`config.mk`:
```
export PLATFORM = asap7
export DESIGN_NAME = refresh_fsm
export DESIGN_NICKNAME = d
export VERILOG_FILES = /design/src/rtl/refresh_fsm.sv
export SDC_FILE = /design/constraint.sdc
export NUM_CORES = 1
export LEC_CHECK = 0
export BUFFER_PORTS_ARGS = -buffer_cell BUFx2_ASAP7_75t_R
export CAP_MARGIN = 25
export CORE_UTILIZATION = 60
export CORNER = BC
export CTS_CLUSTER_DIAMETER = 10
export DETAILED_ROUTE_END_ITERATION = 16
export PLACE_DENSITY = 0.81
export SLEW_MARGIN = 0
export SYNTH_ARGS = -nofsm -noshare
export SYNTH_HDL_FRONTEND = slang
export SYNTH_SLANG_ARGS = --single-unit
```
`constraint.sdc`:
```
# times in ps, capacitances in fF
create_clock -name CK_t -period 660 [get_ports CK_t]
set_input_delay 66 -clock CK_t [delete_from_list [all_inputs] [get_ports CK_t]]
set_output_delay 66 -clock CK_t [all_outputs]
set_load 0.5 [all_outputs]
```
`src/rtl/refresh_fsm.sv`:
```
// DDR refresh sequencer: tracks refresh debt against tREFI and issues
// PREA -> REF (x pending) with tRP/tRFC spacing when the controller hands over.
module refresh_fsm #(
    parameter int T_REFI   = 6240,
    parameter int T_ALMOST = 64,
    parameter int T_RP     = 16,
    parameter int T_RFC    = 280,
    parameter int MAX_PEND = 8
) (
    input  logic CK_t,
    input  logic reset_n,
    input  logic clear_refresh,
    input  logic refresh_go,
    output logic refresh_almost,
    output logic refresh_done,
    output logic refresh_active,
    output logic refresh_overflow,
    output logic cs_n,
    output logic act_n,
    output logic ras_n,
    output logic cas_n,
    output logic we_n,
    output logic a10
);

    localparam int IW = $clog2(T_REFI);
    localparam int PW = $clog2(MAX_PEND + 1);
    localparam int WW = $clog2(T_RFC);

    localparam logic [IW-1:0] REFI_LAST = IW'(T_REFI - 1);
    localparam logic [IW-1:0] ALMOST_AT = IW'(T_REFI - T_ALMOST);
    localparam logic [PW-1:0] PEND_MAX  = PW'(MAX_PEND);
    localparam logic [WW-1:0] TRP_LOAD  = WW'(T_RP - 2);
    localparam logic [WW-1:0] TRFC_LOAD = WW'(T_RFC - 2);

    // {cs_n, act_n, ras_n, cas_n, we_n, a10}
    localparam logic [5:0] CMD_DES  = 6'b111110;
    localparam logic [5:0] CMD_PREA = 6'b010101;
    localparam logic [5:0] CMD_REF  = 6'b010010;

    typedef enum logic [2:0] {
        RF_IDLE,
        RF_PRE,
        RF_TRP,
        RF_REF,
        RF_TRFC,
        RF_DONE
    } state_t;

    state_t          state;
    logic [IW-1:0]   interval_cnt;
    logic [IW-1:0]   interval_nxt;
    logic [PW-1:0]   pend_cnt;
    logic [PW-1:0]   pend_nxt;
    logic [WW-1:0]   wait_cnt;
    logic            overflow_nxt;
    logic            almost_nxt;
    logic            wrap;
    logic            ref_now;

    // A REF with nothing pending pays for the current interval, so it restarts
    // the interval and absorbs a wrap landing on the same edge.
    always_comb begin
        wrap         = (interval_cnt == REFI_LAST);
        ref_now      = (state == RF_REF);
        interval_nxt = wrap ? '0 : interval_cnt + 1'b1;
        pend_nxt     = pend_cnt;
        overflow_nxt = refresh_overflow;
        if (clear_refresh) begin
            interval_nxt = '0;
            pend_nxt     = '0;
        end else if (ref_now) begin
            if (pend_cnt == '0) begin
                interval_nxt = '0;
            end else if (!wrap) begin
                pend_nxt = pend_cnt - 1'b1;
            end
        end else if (wrap) begin
            if (pend_cnt == PEND_MAX) begin
                overflow_nxt = 1'b1;
            end else begin
                pend_nxt = pend_cnt + 1'b1;
            end
        end
        almost_nxt = (pend_nxt != '0) || (interval_nxt >= ALMOST_AT);
    end

    always_ff @(posedge CK_t or negedge reset_n) begin
        if (!reset_n) begin
            state            <= RF_IDLE;
            interval_cnt     <= '0;
            pend_cnt         <= '0;
            wait_cnt         <= '0;
            refresh_almost   <= 1'b0;
            refresh_done     <= 1'b0;
            refresh_active   <= 1'b0;
            refresh_overflow <= 1'b0;
            {cs_n, act_n, ras_n, cas_n, we_n, a10} <= CMD_DES;
        end else begin
            interval_cnt     <= interval_nxt;
            pend_cnt         <= pend_nxt;
            refresh_overflow <= overflow_nxt;
            refresh_almost   <= almost_nxt;
            refresh_done     <= 1'b0;
            {cs_n, act_n, ras_n, cas_n, we_n, a10} <= CMD_DES;
            case (state)
                RF_IDLE: begin
                    if (refresh_go) begin
                        state          <= RF_PRE;
                        refresh_active <= 1'b1;
                        {cs_n, act_n, ras_n, cas_n, we_n, a10} <= CMD_PREA;
                    end
                end
                RF_PRE: begin
                    state    <= RF_TRP;
                    wait_cnt <= TRP_LOAD;
                end
                RF_TRP: begin
                    if (wait_cnt == '0) begin
                        state <= RF_REF;
                        {cs_n, act_n, ras_n, cas_n, we_n, a10} <= CMD_REF;
                    end else begin
                        wait_cnt <= wait_cnt - 1'b1;
                    end
                end
                RF_REF: begin
                    state    <= RF_TRFC;
                    wait_cnt <= TRFC_LOAD;
                end
                RF_TRFC: begin
                    if (wait_cnt == '0) begin
                        if (pend_cnt != '0) begin
                            state <= RF_REF;
                            {cs_n, act_n, ras_n, cas_n, we_n, a10} <= CMD_REF;
                        end else begin
                            state        <= RF_DONE;
                            refresh_done <= 1'b1;
                        end
                    end else begin
                        wait_cnt <= wait_cnt - 1'b1;
                    end
                end
                RF_DONE: begin
                    state          <= RF_IDLE;
                    refresh_active <= 1'b0;
                end
                default: begin
                    state          <= RF_IDLE;
                    refresh_active <= 1'b0;
                end
            endcase
        end
    end

endmodule

```
; After elaboration in Yosys (flattened, before gate mapping)
; Index checks and enable logic that the tools add are counted.
[word_totals]
reg_bits = 37
input_bits = 4
output_inout_bits = 10
[op_classes]
addsub = 4
magnitude_cmp = 1
n_eq_ne = 10
mux = 30
bitwise_logic = 3
n_reduce_logical = 13
[op_table]
columns = operator, count
row1 = 2-to-1 mux 13 bit, 4
row2 = case mux 9 bit (3 select lines), 1
row3 = 2-to-1 mux 4 bit, 6
row4 = case mux 3 bit (5 select lines), 1
row5 = "adder 13 x 1 -> 13 bit, second input constant", 1
row6 = "== test 13 bit, second input constant", 1
row7 = ">= comparator 13 bit, second input constant", 1
row8 = 2-to-1 mux 3 bit, 4
row9 = 2-to-1 mux 1 bit, 10
row10 = logical NOT 9 bit, 1
row11 = 2-to-1 mux 9 bit, 1
row12 = "subtractor 9 x 1 -> 9 bit, second input constant", 1
row13 = "!= test 2 bit, second input constant", 4
row14 = nonzero test 4 bit, 2
row15 = "== test 3 x 2 -> 1 bit, second input constant", 2
row16 = "adder 4 x 1 -> 4 bit, second input constant", 1
row17 = "== test 4 bit, second input constant", 1
row18 = logical NOT 4 bit, 1
row19 = case mux 1 bit (2 select lines), 2
row20 = AND reduction 2 bit, 2
row21 = AND reduction 4 bit, 1
row22 = OR reduction 4 bit, 1
row23 = "subtractor 4 x 1 -> 4 bit, second input constant", 1
row24 = "== test 3 x 1 -> 1 bit, second input constant", 1
row25 = other kinds (8), 10

; Longest topological paths before layout
; Gate-level depths: netlist (run 1).
[depth]
ltp_word = 7
depth_mapped = 8

; Least setup slack after synthesis (run 1)
; No wires, ideal clock.
[synth_timing]
kind = flip-flop to flip-flop
from = reg interval_cnt[0]
to = reg refresh_almost
setup_time_ps = 6.3
t_arrival_ps = 230.1
required_time_ps = 653.7
setup_slack_ps = 423.5
stages_incl_launch_ff = 8
path_buffers = 1
period_less_slack_ps = 236.5
path_cell_list = DFFASRHQNx1 -> OR5x1 -> BUFx3 -> OR4x1 -> XNOR2x1 -> AND4x1 -> OA211x2 -> OR5x1
[synth_between]
elab_chain_len = 7
word_cells_on_any_way = 14
classes_between = 1 x add/sub / 1 x order compare / 1 x eq/ne / 9 x mux / 2 x reduce/logical
[synth_rtl]
columns = element, line
row1 = from (decl), 51  ; logic [IW-1:0] interval_cnt;
row2 = from (signal assigned), 100  ; interval_cnt <= interval_nxt;
row3 = adder 13 x 1 -> 13 bit or == test 13 bit (tied branches), "66, 64"
row4 = 2-to-1 mux 13 bit or 2-to-1 mux 4 bit (tied branches), "66, 75"
row5 = 2-to-1 mux 13 bit or 2-to-1 mux 4 bit (tied branches), 73  ; if (pend_cnt == '0) begin
row6 = 2-to-1 mux 13 bit or 2-to-1 mux 4 bit (tied branches), 72  ; end else if (ref_now) begin
row7 = 2-to-1 mux 13 bit or 2-to-1 mux 4 bit (tied branches), 69  ; if (clear_refresh) begin
row8 = >= comparator 13 bit or nonzero test 4 bit (tied branches), 85  ; almost_nxt = (pend_nxt != '0) || (interval_nxt >= ALMOST_AT);
row9 = logical OR 1 bit *, 85
row10 = net almost_nxt, 57  ; logic almost_nxt;
row11 = to (signal assigned), 103  ; refresh_almost <= almost_nxt;
row12 = to (decl), 14  ; output logic refresh_almost,
; Mark *: on every way through the listed nets, which the timed path passes. The rest lies on a longest branch.
; A chain may end at the register's enable or synchronous reset.

; Final worst setup path (run 1)
; Ends and elaborated chain as after synthesis.

==> impl_results.md, run 1 <==
* Filler cells at roughly 270
* DP HPWL at around 340 um
* Core area at ~50 sq um
* Post-CTS Setup Inserts at 0
* Period utilisation layout at 0.402
* Setup tns final at 0 ps
* WL M2 at around 170 um
* Die width at 9.16 um
* Post-synthesis simple-gate area fraction at 0.276
* Main synth FF type: DFFASRHQNx1
* Multi-input gate area in the final layout at approximately 14 sq um
* Initial Utilization at 0.615
* Post-Place Worst Slack at roughly 400 ps
* P per Cell Area at just under 8000 nW/um^2
* Seq pwr share at 0.397
* Port-buffer cells at 12
* TritonCTS clock tree: done
* Most frequent cells in the layout: TIEHIx1, DFFASRHQNx1, INVx1, AND3x1, BUFx2
* Post-route DRC at 0
* Worst skew pair latency at 39 ps
* Routed Antenna Nets at 0
* Row cnt at 26
* Total CTS buffers at 5
* H-Tree Depth at 2
* # setup viols final at 0
* DRT Pass-1 Iters at 3
* DIE HEIGHT at approximately 9 um
* First-pass GRT wire length at ~760 um
* Final wirelength at approximately 450 um
* I/O pins at 14
* Clock sinks at 37
* Setup CP Type: reg -> reg
* Fin. Hold Viols at 0
* Layout Skew at around 4.1 ps
* Sequential-to-total area share from yosys stat at 0.456
* P_sw at ~100 uW
* Syn Area/Cell at around 0.14 sq um
* CP Data Required Time at about 700 ps
* Complex-gate fraction of the synthesized area at 0.118
* Adder-Cell Fraction of Synth Area at 0
* Total power at between 200 and 300 uW
* Resized cells post-CTS at 0
* Clock Power Share at 0.183
* FF+latch area at around 14 sq um
* Starting DRT DRC Count at 33
* GRT Resource Usage Total at 0.0698
* Netlist cell types at 30
* Combinational power share at 0.419
* Max Freq at ~3.8 GHz
* Number of max-cap violations at 0
* Hold Buf Count CTS at 0
* Pleak at 0.0166 uW
* Arrival time worst endpoint at around 300 ps
* Area Overhead vs Synth at 12.9%
* Status: finished, final reports clean
* Largest net degree at the start of global routing at 38
* Worst hold path class: in -> reg
* DR WL M4 at 49 um
* Grt ovf at 0
* Share of cells above drive strength 1 at 0.220
* Max transition margin at 0.637
* XOR/XNOR share of the synthesized area at 0.0749
* Vias in the first global route at approximately 1700
* Cell internal pwr at 171 uW
* Setup WS post-layout at between 300 and 400 ps
* Clock buffer depth at 2
* Worst Setup Start Kind: flip-flop
* Yosys warns at 1
* Routed length on M3 at between 200 and 250 um
* Cell count after synthesis at 217
* Final instance area at 34.7 sq um
* Combinational family with the most area after synthesis: simple AND/OR/NAND/NOR gates
* Mapped Area at 30.7 sq um
* Routed wire per std cell at ~1.4 um
* Vias per cell at around 6.4
* Final nets at around 270
* Clock Pin Slew Worst Setup and Hold Paths at roughly 27 ps
* CP endpoint kind: flip-flop
* Via count at 2022
* Die Area at ~84 sq um
* N_diodes at 0
* Placed cell area at about 34 sq um
* Most common cell after layout, fill and taps aside: TIEHIx1
* Root buffer selected by CTS: BUFx2
* Min Hold Slack at ~39 ps
* Async S/R FF share, synth at 1.00
* CP max FO at 13
* Sw Share at 0.378
* Worst-Margin Slew at 116 ps
* #FFs+latches synth at 37
* Minimum clock period at 266 ps
* Worst-case vdd ir drop at about 2.0 mV
* Final Slew Violations at 0
* Routability cong. at approximately 0.54
* RSZ-0062 raised after global routing: no
==> power groups by stage <==
| stage | clock (uW) | combinational [uW] | sequential [uW] |
|---|---|---|---|
| after CTS | 51.1 | 115 | 109 |
| after global placement | 0 | 114 | 111 |
| after detailed placement | 0 | 115 | 111 |
| final | 50.4 | 115 | 109 |
| after global routing | 53.6 | 121 | 111 |
| after floorplan | 0 | 113 | 102 |
==> cell families after synthesis <==
| logic type | after synthesis |
|---|---|
| other | 1 |
| and+or+nand+nor | 91 |
| xor gates and xnor gates | 14 |
| AOI/OAI and AO/OA | 30 |
| buffers and inverters | 44 |
| DFF | 37 |
==> state kept, by name (all words and copies together) (netlist names) <==
register	flops
wait_cnt	9
cas_n	1
we_n	1
pend_cnt	4
state	3
refresh_almost	1
refresh_overflow	1
a10	1
refresh_done	1
refresh_active	1
interval_cnt	13
ras_n	1
==> layout make-up <==
class                      instances  share of cell area
tie                               38              0.0479
sequential                        37               0.404
tap                               52              0.0437
timing repair buffer              12              0.0252
clock buffer                       6              0.0172
clock inverter                     2             0.00420
inverter                          34              0.0428
multi-input combinational        135               0.415
==> worst max-delay path, cell delays in order, from the launching register on <==
cell and delay [ps]:
DFFASRHQNx1 59, OR5x1 57, OR3x1 51, AND2x2 32, OA211x2 29, OR5x1 32
==> cells in the mapped netlist (all sizes together) (3+ instances only) <==
cell type	number	area, sq um
OAI21	5	0.583
AND3	24	2.10
OR3	12	1.06
AND2	10	0.875
XOR2	5	0.802
NOR2	7	0.612
NAND2	7	0.612
DFFASRHQN	37	14.0
OR4	8	0.816
AO21	9	0.787
XNOR2	9	1.50
AND4	10	1.02
INV	34	1.49
OR2	7	0.612
BUF	10	0.773
AO32	3	0.350
OA21	4	0.408
==> per-layer routing <==
metal	up-vias	GRT usage	part of all wire
M2	1097	0.174	0.38
M4	10	0.0239	0.11
M6	0	0	0
M3	131	0.128	0.49
M7	-	0	0
M5	0	0.0175	0.015
M1	784	-	-
==> metrics by stage <==
step	utilization	cells
after global routing	0.694	316
after floorplan	-	254
after global placement	0.679	308
after CTS	0.694	316
final	0.694	316
after detailed placement	0.679	308
==> path summary, 6_finish.rpt <==
check / start / to / slack [ps] / cells after the start
worst max-delay path: interval_cnt[0] / refresh_almost / 394 / 5
worst min-delay path: clear_refresh / pend_cnt[3] / 39 / 2
worst max register to register: interval_cnt[0] / refresh_almost / 394 / 5
worst min register to register: wait_cnt[8] / wait_cnt[8] / 40 / 1
max in group asynchronous: reset_n / ras_n / 570 / 1
min in group asynchronous: reset_n / a10 / 45 / 1
(Power assumes the default switching activity.)
==> run 2: changes to the inputs <==
CORE_UTILIZATION = 55   (was 60)
PLACE_DENSITY = 0.78   (was 0.81)
clock period = 240 ps   (was 660 ps; I/O delays follow)
==> impl_results.md, run 2 (synthesis gave the netlist of run 1 again) <==
* Pleak at 0.0186 uW (+12%)
* Arrival time worst endpoint at 268 ps (-32 ps)
* Max Freq at 4.30 GHz (+14%)
* Final Slew Violations at 0 (unchanged)
* Post-route DRC at 0 (unchanged)
* Worst hold path class: in -> async
* Clock Pin Slew Worst Setup and Hold Paths at 27 ps (about the same)
* Setup CP Type: reg -> reg
* Die Area at 89.8 sq um (+7.1%)
* Grt ovf at 0 (unchanged)
* Die width at 9.48 um (+3.5%)
* Share of cells above drive strength 1 at 0.272 (+0.0524)
* Routed Antenna Nets at 0 (unchanged)
* Layout Skew at 3.98 ps (-0.143 ps)
* Status: finished, final reports clean
* Final wirelength at 510 um (+12%)
* Filler cells at 306 (+12%)
* Vias in the first global route at 1965 (+14%)
* H-Tree Depth at 2 (unchanged)
* CP Data Required Time at 275 ps (-419 ps)
* P per Cell Area at 21600 nW/um^2 (+170%)
* CP max-delay cell: DFFASRHQNx1
* Port-buffer cells at 12 (unchanged)
* Worst Setup Start Kind: flip-flop
* Largest net degree at the start of global routing at 25 (-34%)
* Total CTS buffers at 5 (unchanged)
* Most common cell after layout, fill and taps aside: TIEHIx1
* Fin. Hold Viols at 0 (unchanged)
* Core area at 53.9 sq um (+7.8%)
* Starting DRT DRC Count at 19 (-42%)
* First-pass GRT wire length at 861 um (+13%)
* Cell count along the critical path at 6 (+1)
* CP max FO at 5 (-8)
* Via count at 2132 (+5.4%)
* Final instance area at 36.4 sq um (+4.8%)
* Worst-Margin Slew at 83.8 ps (-32.4 ps)
* Min Hold Slack at 2.11 ps (-36.5 ps)
* TritonCTS clock tree: done
* Worst-case reg-to-reg path depth at 6 (+1)
* Flop2flop setup slack at 8 ps (-387 ps)
* I/O pins at 14 (unchanged)
* Worst-case vdd ir drop at 5.81 mV (+200%)
* Routability cong. at 0.545 (+1.2%)
* Final nets at 286 (+7.1%)
* GRT Resource Usage Total at 0.0752 (+0.00543)
* Total power at 785 uW (+190%)
* Final core utilization at 0.675 (-0.0190)
* Worst skew pair latency at 39 ps (about the same)
* Max FFs per register at 13 (unchanged)
* DIE HEIGHT at 9.48 um (+3.5%)
* Root buffer selected by CTS: BUFx2
* Initial Utilization at 0.570 (-0.0443)
* Max transition margin at 0.738 (+0.101)
* Largest regs: interval_cnt x13, wait_cnt x9, pend_cnt x4
* # setup viols final at 0 (unchanged)
* DP HPWL at 382 um (+12%)
* RSZ-0062 raised after global routing: no
* Minimum clock period at 232 ps (-33.1 ps)
* Placed cell area at 35.3 sq um (+3.8%)
* Crit-path cells: OR5x2 > OR4x1 > XNOR2x1 > AND4x1 > OA211x2 > OR5x1
* Setup tns final at 0 ps (unchanged)
* Vias per cell at 6.33 (-1.1%)
* Bufs and invs on worst path at 0 (unchanged)
* Area Overhead vs Synth at 18.4%
* Largest stage delay, worst path at 54 ps (-5 ps)
* N_diodes at 0 (unchanged)
* Routed wire per std cell at 1.51 um (+5.3%)
* Top cell family by delay on the critical path: simple AND/OR/NAND/NOR gates
* CP endpoint kind: flip-flop
* Period utilisation layout at 0.969 (+0.566)
* Biggest register: interval_cnt
* Clock sinks at 37 (unchanged)
* Clock buffer depth at 2 (unchanged)
* Row cnt at 27 (+3.8%)
* Number of max-cap violations at 0 (unchanged)
* DRT Pass-1 Iters at 2 (-1)
* Most frequent cells in the layout: TIEHIx1, DFFASRHQNx1, INVx1, AND3x1, BUFx2
run 2: timing repair:
action                                  4_1_cts  5_1_grt
gates resized for setup                       1        0
hold buffers                                  3        0
endpoints found under the setup margin        1        1
hold endpoints to repair                     22        0
cloned                                        0        1
setup buffers                                 0        1
pin swaps                                     0        1
run 2: per-layer routing:
layer	wire length [um]	up-vias	track usage
M1	-	827	-
M2	188	1184	0.167
M3	261	111	0.156
M4	50	10	0.0227
M5	10	0	0.0203
M6	0	0	0
M7	0	-	0
run 2: final timing paths:
path | startpoint | to
min in group CK_t | clear_refresh | pend_cnt[3]
min | reset_n | interval_cnt[1]
max | interval_cnt[3] | refresh_almost
max reg2reg | interval_cnt[3] | refresh_almost
min reg2reg | wait_cnt[8] | wait_cnt[8]
max in group asynchronous | reset_n | pend_cnt[2]
run 2: layout make-up:
type	instances	area, sq um	share of cell area
clock buffer	6	0.539	0.0148
clock inverter	2	0.160	0.00441
inverter	34	1.49	0.0408
multi-input combinational	136	14.6	0.400
sequential	37	14.0	0.385
tap	54	1.57	0.0433
tie	38	1.66	0.0457
timing repair buffer	30	2.41	0.0661
run 2: power breakdown:
| part | leakage [uW] | internal [uW] | total [uW] | switching, uW |
|---|---|---|---|---|
| sequential | 0.00397 | 238 | 281 | 42.9 |
| combinational | 0.0142 | 195 | 371 | 176 |
| clock | 0.000484 | 52.0 | 133 | 81.5 |
run 2: worst register-to-register path, stage delays in order, from the launching register on:
cell and delay [ps]:
DFFASRHQNx1 54, OR5x2 44, OR4x1 39, XNOR2x1 21
AND4x1 15, OA211x2 24, OR5x1 32
run 2: through the flow:
stage,setup slack (ps),cells
2_1_floorplan,3.52,254
3_3_place_gp,6.04,324
3_5_place_dp,2.41,324
4_1_cts,1.79,335
5_1_grt,1.57,337
6_report,7.55,337
